`src/rtl/sha_block_padder.sv`:
```
`timescale 1ns/1ps
`default_nettype none
// ============================================================================
// Module      : sha_block_padder
// Description : Packs a byte stream into SHA message blocks with standard
//               padding (0x80, zero fill, big-endian bit length) and hands
//               each block to the hash core under a start/done handshake.
// Revision    : 1.0 - initial release
// ============================================================================
module sha_block_padder #(
    parameter int IN_BYTES   = 1,
    parameter int BLOCK_BITS = 1024,
    parameter int LEN_BITS   = 128,
    parameter int CNT_W      = 64
) (
    input  logic                             clk,
    input  logic                             reset,
    input  logic                             s_valid,
    output logic                             s_ready,
    input  logic [8*IN_BYTES-1:0]            s_data,
    input  logic [$clog2(IN_BYTES+1)-1:0]    s_cnt,
    input  logic                             s_last,
    output logic [BLOCK_BITS-1:0]            blk_data,
    output logic                             blk_start,
    output logic                             blk_first,
    output logic                             blk_last,
    input  logic                             core_done,
    output logic                             msg_done,
    output logic                             busy
);

    localparam int c_blk_bytes = BLOCK_BITS / 8;
    localparam int c_len_bytes = LEN_BITS / 8;
    localparam int c_ptr_w     = $clog2(c_blk_bytes + 1);
    localparam logic [c_ptr_w-1:0] c_blk_ptr = c_ptr_w'(c_blk_bytes);

    typedef enum logic [2:0] {
        ST_FILL  = 3'd0,
        ST_ISSUE = 3'd1,
        ST_WAIT  = 3'd2,
        ST_PAD   = 3'd3,
        ST_LENB  = 3'd4
    } state_t;

    state_t                 r_state, w_state_next;
    logic [c_ptr_w-1:0]     r_ptr, w_ptr_next, w_ptr_sum;
    logic [CNT_W-1:0]       r_count, w_count_next;
    logic                   r_first_flag, w_first_next;
    logic [BLOCK_BITS-1:0]  r_buf, w_buf_next;
    logic                   r_pend_len, w_pend_len_next;
    logic                   r_pend_80, w_pend_80_next;
    logic [BLOCK_BITS-1:0]  r_blk_data;
    logic                   r_blk_first;
    logic                   r_blk_last, w_last_next;
    logic [LEN_BITS-1:0]    w_len;

    assign w_ptr_sum = r_ptr + c_ptr_w'(s_cnt);
    assign w_len     = LEN_BITS'({r_count, 3'b000});

    always_ff @(posedge clk) begin
        if (reset) begin
            r_state      <= ST_FILL;
            r_ptr        <= '0;
            r_count      <= '0;
            r_first_flag <= 1'b1;
            r_buf        <= '0;
            r_pend_len   <= 1'b0;
            r_pend_80    <= 1'b0;
            r_blk_data   <= '0;
            r_blk_first  <= 1'b0;
            r_blk_last   <= 1'b0;
        end else begin
            r_state      <= w_state_next;
            r_ptr        <= w_ptr_next;
            r_count      <= w_count_next;
            r_first_flag <= w_first_next;
            r_buf        <= w_buf_next;
            r_pend_len   <= w_pend_len_next;
            r_pend_80    <= w_pend_80_next;
            r_blk_last   <= w_last_next;
            // The core-facing copy only moves when a block is launched.
            if (w_state_next == ST_ISSUE) begin
                r_blk_data  <= w_buf_next;
                r_blk_first <= r_first_flag;
            end
        end
    end

    always_comb begin
        w_state_next    = r_state;
        w_ptr_next      = r_ptr;
        w_count_next    = r_count;
        w_first_next    = r_first_flag;
        w_buf_next      = r_buf;
        w_pend_len_next = r_pend_len;
        w_pend_80_next  = r_pend_80;
        w_last_next     = r_blk_last;

        case (r_state)
            ST_FILL: begin
                if (s_valid) begin
                    for (int j = 0; j < IN_BYTES; j++) begin
                        if ((j < int'(s_cnt)) && ((int'(r_ptr) + j) < c_blk_bytes)) begin
                            w_buf_next[BLOCK_BITS-1-8*(int'(r_ptr)+j) -: 8] =
                                s_data[8*IN_BYTES-1-8*j -: 8];
                        end
                    end
                    w_ptr_next   = w_ptr_sum;
                    w_count_next = r_count + CNT_W'(s_cnt);
                    if (s_last) begin
                        w_state_next = ST_PAD;
                    end else if (w_ptr_sum == c_blk_ptr) begin
                        w_state_next = ST_ISSUE;
                        w_last_next  = 1'b0;
                    end
                end
            end

            ST_PAD: begin
                if (r_ptr < c_blk_ptr) begin
                    w_buf_next[BLOCK_BITS-1-8*int'(r_ptr) -: 8] = 8'h80;
                end
                if ((int'(r_ptr) + 1) <= (c_blk_bytes - c_len_bytes)) begin
                    w_buf_next[LEN_BITS-1:0] = w_len;
                    w_last_next              = 1'b1;
                end else begin
                    // Length does not fit: it goes in an extra block, and a
                    // completely full data block also defers the 0x80 marker.
                    w_last_next     = 1'b0;
                    w_pend_len_next = 1'b1;
                    w_pend_80_next  = (r_ptr == c_blk_ptr);
                end
                w_state_next = ST_ISSUE;
            end

            ST_ISSUE: begin
                w_first_next = 1'b0;
                w_state_next = ST_WAIT;
            end

            ST_WAIT: begin
                if (core_done) begin
                    w_buf_next = '0;
                    w_ptr_next = '0;
                    if (r_blk_last) begin
                        w_first_next = 1'b1;
                        w_count_next = '0;
                        w_state_next = ST_FILL;
                    end else if (r_pend_len) begin
                        w_state_next = ST_LENB;
                    end else begin
                        w_state_next = ST_FILL;
                    end
                end
            end

            ST_LENB: begin
                if (r_pend_80) begin
                    w_buf_next[BLOCK_BITS-1 -: 8] = 8'h80;
                end
                w_buf_next[LEN_BITS-1:0] = w_len;
                w_pend_len_next          = 1'b0;
                w_pend_80_next           = 1'b0;
                w_last_next              = 1'b1;
                w_state_next             = ST_ISSUE;
            end

            default: begin
                w_state_next = ST_FILL;
            end
        endcase
    end

    assign s_ready   = !reset && (r_state == ST_FILL);
    assign blk_start = !reset && (r_state == ST_ISSUE);
    assign msg_done  = !reset && (r_state == ST_WAIT) && core_done && r_blk_last;
    assign busy      = !reset && !((r_state == ST_FILL) && (r_ptr == '0) && r_first_flag);
    assign blk_data  = r_blk_data;
    assign blk_first = r_blk_first;
    assign blk_last  = r_blk_last;

endmodule
`default_nettype wire

```
`config.mk`:
```
export PLATFORM = asap7
export DESIGN_NAME = sha_block_padder
export DESIGN_NICKNAME = d
export VERILOG_FILES = /design/src/rtl/sha_block_padder.sv
export SDC_FILE = /design/constraint.sdc
export NUM_CORES = 2
export LEC_CHECK = 0
export CAP_MARGIN = 10
export CORE_MARGIN = 0.75
export CORE_UTILIZATION = 50
export CORNER = BC
export DETAILED_ROUTE_END_ITERATION = 7
export DONT_BUFFER_PORTS = 1
export GPL_TIMING_DRIVEN = 0
export PLACE_DENSITY = 0.73
export SYNTH_ARGS = -nofsm -noshare
export SYNTH_HDL_FRONTEND = slang
export SYNTH_SLANG_ARGS = --single-unit
```
`constraint.sdc`:
```
# times in ps, capacitances in fF
create_clock -name clk -period 240 [get_ports clk]
set_input_delay 12 -clock clk [delete_from_list [all_inputs] [get_ports clk]]
set_output_delay 12 -clock clk [all_outputs]
set_load 2 [all_outputs]
```
**Word-level counts from Yosys, hierarchy flattened**

Index checks and enable logic that the tools add are counted.

- Add/subtract/negate cells: 5
- $lt $le $gt $ge: 4
- Equal/unequal tests: 13
- Shift-type cells: 3
- Mux-type cells: 37
- Reductions and logical operators: 23

Operators with widths:

| operator | count |
|---|---|
| $mux 1024 | 4 |
| $pmux 888 s3 | 1 |
| $bwmux 1024 | 2 |
| $shift 8x33->1031 const A | 1 |
| $shiftx 8x33->1031 | 1 |
| $shiftx 8x33->1031 const A | 1 |
| $pmux 128 s4 | 1 |
| $mux 64 | 3 |
| $mux 128 | 1 |
| $pmux 64 s2 | 1 |
| $add 64x1->64 | 1 |
| $neg 12->33 | 1 |
| $pmux 8 s4 | 1 |
| $mux 8 | 3 |
| $mux 3 | 6 |
| $eq 8x8->1 const B | 2 |
| $lt 8x8->1 const B | 2 |
| $pmux 8 s2 | 1 |
| $ne 2x2->1 const B | 6 |
| $pmux 3 s4 | 1 |
| $sub 10x11->12 const A | 1 |
| $add 8x1->9 const B | 1 |
| $le 9x7->1 const B | 1 |
| $logic_and 1x1->1 | 9 |
| 17 further kinds | 33 |

- Bits in registers: 2128
- Bits of input ports: 14
- Output and inout port bits: 1030

**Depth between registers and ports, before layout**

- Depth in word-level cells: 7
- Gate-level depth with buffers: 11
- Mapped depth without buffers: 6

**Worst setup path before layout**

No wires, ideal clock.

- Path kind: reg2reg
- Start point: reg r_count[5]
- End point: reg r_count[36]
- Setup time: 15.0 ps
- Data arrival time: 263.3 ps
- Required time: 225.0 ps
- Setup slack: -38.3 ps
- Stages on the path, launching flop included: 9
- Period minus slack after synthesis: 278.3 ps
- Path through: DFFHQNx1 -> OR5x1 -> OR4x2 -> OR5x1 -> BUFx3 -> BUFx3 -> OR4x1 -> XOR2x2 -> AND2x2

- Longest elaborated chain between the ends: 3

RTL lines:

| item | RTL line | RTL |
|---|---|---|
| start, declared | 47 | `logic [CNT_W-1:0] r_count, w_count_next;` |
| start signal, assigned | 75 | `r_count <= w_count_next;` |
| $add 64x1->64 | 109 | `w_count_next = r_count + CNT_W'(s_cnt);` |
| $mux 64 | 101 | `if (s_valid) begin` |
| $pmux 64 s2 | 99 | `case (r_state)` |

Every way passes these cells. The select of a mux whose other input is x is not followed.
A chain may end at the register's enable or synchronous reset.

**Worst setup path in the final report**

- Start point: reg r_ptr[2]
- End point: reg r_blk_data[785], in the netlist blk_data[785]

- Longest elaborated chain between the ends: 7
- Elaborated cells on any way between the ends: 21
- Those cells by class: add/sub: 3; order compare: 2; eq/ne: 2; shift: 3; mux: 10; reduce/logical: 1

RTL lines:

| item | RTL line | RTL |
|---|---|---|
| start, declared | 46 | `logic [c_ptr_w-1:0] r_ptr, w_ptr_next, w_ptr_sum;` |
| start signal, assigned | 74 | `r_ptr <= w_ptr_next;` |
| $sub 10x11->12 or $add 8x1->8 (tied branches) | 104, 121, 57 |  |
| $neg 12->33 or $eq 8x8->1 (tied branches) | 105, 121, 112 |  |
| $shiftx 8x33->1031 (tied with other cells) | 104 | `w_buf_next[BLOCK_BITS-1-8*(int'(r_ptr)+j) -: 8] =` |
| $bwmux 1024 or $mux 3 (tied branches) | 104, 110 |  |
| $mux 1024 or $mux 3 (tied branches) | 103, 101 |  |
| $mux 1024 or $pmux 3 s4 (tied branches) | 101, 99 |  |
| $pmux 888 s3 or $eq 3x1->1 (tied branches) | 99, 82 |  |
| end signal, assigned | 83 | `r_blk_data <= w_buf_next;` |
| end, declared | 52 | `logic [BLOCK_BITS-1:0] r_blk_data;` |

Several ways; a longest one is shown, not always the timed one.

==> metrics.txt <==
# TYPE chip_impl_metric gauge
chip_impl_info{name="run_status",value="finished, violations left"} 1
chip_impl_info{name="failing_checks",value="negative setup slack"} 1
chip_impl_metric{name="placed_cells_incl_taps",unit=""} 10800
chip_impl_metric{name="cellInternalPower",unit="mW"} 21.7
chip_impl_metric{name="finalCriticalPeriod",unit="ps"} 315
chip_impl_metric{name="timing_max_transition_violations_final",unit=""} 0
chip_impl_metric{name="clock_path_buffers",unit=""} 3
chip_impl_metric{name="vias_in_the_first_global_route",unit=""} 92700
chip_impl_metric{name="globalRoute.totalOverflow",unit=""} 0
chip_impl_info{name="synth_comb_area_leader",value="compound AO/OA/AOI/OAI gates"} 1
chip_impl_metric{name="timing.max_slew.rel_slack",unit="%"} 54.5
chip_impl_metric{name="pwr_density_cell",unit="nW/um^2"} 18400
chip_impl_metric{name="setup-violations-final",unit=""} 2125
chip_impl_metric{name="io_buffers",unit=""} 0
chip_impl_metric{name="wl",unit="mm"} 59.7
chip_impl_metric{name="power_frac_clock",unit="%"} 42.2
chip_impl_metric{name="sw_frac_of_total",unit="%"} 25.2
chip_impl_metric{name="max_cap_violations",unit=""} 0
chip_impl_metric{name="netSwitchingPower",unit="mW"} 7.29
chip_impl_metric{name="cts.clk_slew.worst_paths",unit="ps"} 24
chip_impl_metric{name="design.die.area",unit="um^2"} 2920
chip_impl_info{name="crit_slowest_cell",value="AND5x1_ASAP7_75t_R"} 1
chip_impl_metric{name="postLayoutCoreUtil",unit="%"} 57.3
chip_impl_metric{name="synth_cells",unit=""} 10200
chip_impl_info{name="crit_path_cell_trace",value="BUFx6f > BUFx3 > INVx4 > AND5x1 > NAND2x1 > OR4x1 > OA21x2 > AOI211x1"} 1
chip_impl_metric{name="wl_per_cell",unit="um"} 5.20
chip_impl_metric{name="post_synth_fa_ha_maj_area_fraction",unit="%"} 0
chip_impl_metric{name="synth_fp_nets",unit=""} 10200
chip_impl_metric{name="synth_simple_gate_area_share",unit="%"} 17.1
chip_impl_metric{name="route.detailed.drc",unit=""} 0
chip_impl_metric{name="worst_hold_slack",unit="ps"} 17.9
chip_impl_metric{name="num-nets-final",unit=""} 10800
chip_impl_metric{name="detailedRoute.firstPassIterationCount",unit=""} 7
chip_impl_metric{name="slowest_delay",unit="ps"} 58
chip_impl_info{name="clock-root-buffer",value="BUFx16f_ASAP7_75t_R"} 1
chip_impl_metric{name="core.rowCount",unit=""} 194
chip_impl_metric{name="final_hold_viol_count",unit=""} 0
chip_impl_metric{name="preCtsSetupSlack",unit="ps"} -108
chip_impl_metric{name="grt_first_pass_wirelength",unit="mm"} 75.1
chip_impl_metric{name="finClkSkew",unit="ps"} 20.2
chip_impl_metric{name="drt_iter0_markers",unit=""} 4105
chip_impl_metric{name="n_antenna_cell",unit=""} 0
chip_impl_metric{name="worst_skew_pair.late_latency",unit="ps"} 103
chip_impl_metric{name="post-dp-hpwl",unit="mm"} 44.2
chip_impl_metric{name="power.leakage",unit="nW"} 1130
chip_impl_metric{name="routabilityCongestion",unit=""} 0.892
chip_impl_metric{name="r2r_setup_slack",unit="ps"} -75
chip_impl_metric{name="instances_no_fill",unit=""} 11500
chip_impl_metric{name="setup_ws_final",unit="ps"} -75.1
chip_impl_metric{name="critical_path_arrival",unit="ps"} 393
chip_impl_info{name="critPathLaunchType",value="flip-flop"} 1
chip_impl_metric{name="seq_power_share",unit="%"} 47.1
chip_impl_metric{name="tightestPinTransition",unit="ps"} 146
chip_impl_metric{name="distinct_cell_type_count_after_synthesis",unit=""} 41
chip_impl_metric{name="synth_sequential_area_ratio",unit="%"} 45.0
chip_impl_info{name="leading_cell_type_in_the_layout_fill_and_taps_excluded",value="DFFHQNx1_ASAP7_75t_R"} 1
chip_impl_metric{name="fp.dieW",unit="um"} 54.0
chip_impl_metric{name="postRouteAntennaNets",unit=""} 0
chip_impl_metric{name="post_synth_xor_area_fraction",unit="%"} 0.430
chip_impl_metric{name="syn_area_per_cell",unit="um^2"} 0.135
chip_impl_metric{name="fin_crit_sh",unit="%"} 131
chip_impl_metric{name="num_vias",unit=""} 116000
chip_impl_info{name="hold_path.class",value="input port to flip-flop"} 1
chip_impl_info{name="unrepaired_setup_endpoints_after_global_routing",value="yes"} 1
chip_impl_metric{name="fin_tns_setup",unit="ps"} -107900
chip_impl_metric{name="critical_path_required",unit="ps"} 318
chip_impl_metric{name="vdd.ir_drop.worst",unit="uV"} 10600
chip_impl_metric{name="p_comb_share",unit="%"} 10.7
chip_impl_metric{name="fillers",unit=""} 13100
chip_impl_metric{name="gr-usage-all-layers",unit="%"} 22.9
chip_impl_info{name="commonest_cells_after_routing_fill_and_taps_aside",value="DFFHQNx1_ASAP7_75t_R, INVx1_ASAP7_75t_R, NOR2x1_ASAP7_75t_R"} 1
chip_impl_metric{name="count_of_state_elements_after_synthesis",unit=""} 2128
chip_impl_metric{name="cts_max_level",unit=""} 3
chip_impl_metric{name="synth_compound_area_share",unit="%"} 29.0
chip_impl_metric{name="clock-sinks",unit=""} 2128
chip_impl_metric{name="initial_utilization",unit="%"} 50.2
chip_impl_metric{name="synth.cell_area",unit="um^2"} 1380
chip_impl_info{name="tritoncts_clock_tree",value="built"} 1
chip_impl_metric{name="die_y",unit="um"} 54.0
chip_impl_info{name="worstSetupPathType",value="flip-flop to flip-flop"} 1
chip_impl_metric{name="critical_path.max_fanout",unit=""} 9
chip_impl_metric{name="coreArea",unit="um^2"} 2750
chip_impl_metric{name="share_of_final_layout_standard_cells_stronger_than_drive_strength_1",unit="%"} 33.9
chip_impl_info{name="timing.critical_path.to_type",value="flip-flop"} 1
chip_impl_metric{name="ys_warn_count",unit=""} 1
chip_impl_metric{name="highest_clock_rate",unit="MHz"} 3170
chip_impl_metric{name="route.detailed.vias_per_inst",unit=""} 10.1
chip_impl_metric{name="synthToLayoutAreaGrowth",unit="%"} 14.3
chip_impl_metric{name="cts_bufs_inserted",unit=""} 104
chip_impl_metric{name="io_pins",unit=""} 1044
chip_impl_metric{name="grt_max_degree",unit=""} 28
==> metrics by stage <==
stage | total power [mW] | cell area (um^2)
floorplan | 15.9 | 1400
global placement | 16.6 | 1420
detailed placement | 16.6 | 1420
CTS | 28.6 | 1540
global route | 29.1 | 1580
finish | 29.0 | 1580
==> critical path: cells and delay by family (launching register included) <==
family,cells,cell delay [ps]
DFF,1,53
AOI/OAI and AO/OA,2,31
and+or+nand+nor,3,146
buffers and inverters,3,45
==> layer usage <==
layer,GRT usage [%],wire (um),vias up
M6,2.27,1320,262
M1,-,-,35700
M5,12.3,5740,1034
M3,40.5,24200,14300
M4,17.4,12600,4211
M2,42.8,15500,60500
M7,0.420,330,-
==> final cells by class <==
cell class | instances | area, um^2 | share of cell area, %
inverters | 1183 | 51.9 | 3.30
repair buffers | 496 | 65.1 | 4.13
clock inverters | 36 | 5.47 | 0.347
plain buffers | 841 | 105 | 6.65
well taps | 584 | 17.0 | 1.08
clock buffers | 157 | 55.9 | 3.55
multi-input cells | 6039 | 655 | 41.6
flip-flops and latches | 2128 | 621 | 39.4
==> sequential cells by signal, indices dropped and copies added (netlist names) <==
signal,flops
r_pend_80,1
r_buf,1024
r_ptr,8
r_state,3
blk_data,1024
r_first_flag,1
blk_last,1
r_pend_len,1
blk_first,1
r_count,64
==> synthesized netlist by cell type <==
cell type             number  area share (%)
AO31x2_ASAP7_75t_R         8            0.14
AO221x1_ASAP7_75t_R       36            0.38
OA221x2_ASAP7_75t_R        1           0.017
AND3x1_ASAP7_75t_R       184             1.2
XOR2x2_ASAP7_75t_R        33            0.38
AO21x1_ASAP7_75t_R       826             5.2
AOI22x1_ASAP7_75t_R       16            0.17
OA22x2_ASAP7_75t_R       503             5.3
OR3x1_ASAP7_75t_R        288             1.8
NAND2x1_ASAP7_75t_R      339             2.1
AOI211x1_ASAP7_75t_R     297             3.8
INVx1_ASAP7_75t_R       1182             3.7
OA21x2_ASAP7_75t_R       685             5.1
BUFx4f_ASAP7_75t_R        31            0.26
OA31x2_ASAP7_75t_R         9            0.14
OAI22x1_ASAP7_75t_R       15            0.16
BUFx3_ASAP7_75t_R         78            0.49
NOR2x1_ASAP7_75t_R       948             6.0
OAI21x1_ASAP7_75t_R       37            0.31
BUFx6f_ASAP7_75t_R         1           0.011
BUFx2_ASAP7_75t_R        743             3.9
AND5x1_ASAP7_75t_R        28            0.24
OR2x2_ASAP7_75t_R         68            0.43
AND4x1_ASAP7_75t_R        71            0.53
AO22x1_ASAP7_75t_R        14            0.13
AOI21x1_ASAP7_75t_R      693             5.9
AND2x2_ASAP7_75t_R       487             3.1
OR5x1_ASAP7_75t_R         52            0.44
AO211x2_ASAP7_75t_R        1           0.017
OR4x1_ASAP7_75t_R        141             1.0
OA222x2_ASAP7_75t_R       42            0.53
OA33x2_ASAP7_75t_R        20            0.21
NOR3x1_ASAP7_75t_R        10            0.12
NAND3x1_ASAP7_75t_R        5           0.058
OA211x2_ASAP7_75t_R      117            0.99
XNOR2x2_ASAP7_75t_R        4           0.047
DFFHQNx1_ASAP7_75t_R    2128              45
OR4x2_ASAP7_75t_R          1          0.0085
AOI221x1_ASAP7_75t_R      13            0.19
AO32x1_ASAP7_75t_R        46            0.39
INVx2_ASAP7_75t_R          1          0.0042
==> what timing repair did <==
| action | in CTS | in global routing |
|---|---|---|
| setup buffers | 207 | 107 |
| pin swaps | 91 | 60 |
| hold buffers | 63 | 0 |
| gates cloned | 56 | 74 |
| resized for setup | 733 | 483 |
| hold endpoints to repair | 908 | 0 |
| endpoints found under the setup margin | 2126 | 2125 |
==> power groups by stage <==
stage	Sequential, mW	Combinational (mW)	Clock (mW)
after floorplan	14.1	1.82	0
after global placement	14.1	2.50	0
after detailed placement	14.1	2.52	0
after CTS	13.7	2.84	12.1
after global routing	13.6	3.05	12.4
final	13.6	3.11	12.2
==> path summary, 6_finish.rpt <==
| kind | start | to | cells past startpoint |
|---|---|---|---|
| worst min register to register | r_buf[949] | blk_data[949] | 2 |
| worst min-delay path | s_last | r_state[0] | 8 |
| worst max-delay path | r_ptr[2] | blk_data[785] | 8 |
| worst max register to register | r_ptr[2] | blk_data[785] | 8 |
==> cells by family after synthesis <==
logic type | count (synthesis)
and+or+nand+nor | 2622
xor gates and xnor gates | 37
AOI/OAI and AO/OA | 3379
DFF | 2128
buffers and inverters | 2036
(Power assumes the default switching activity.)
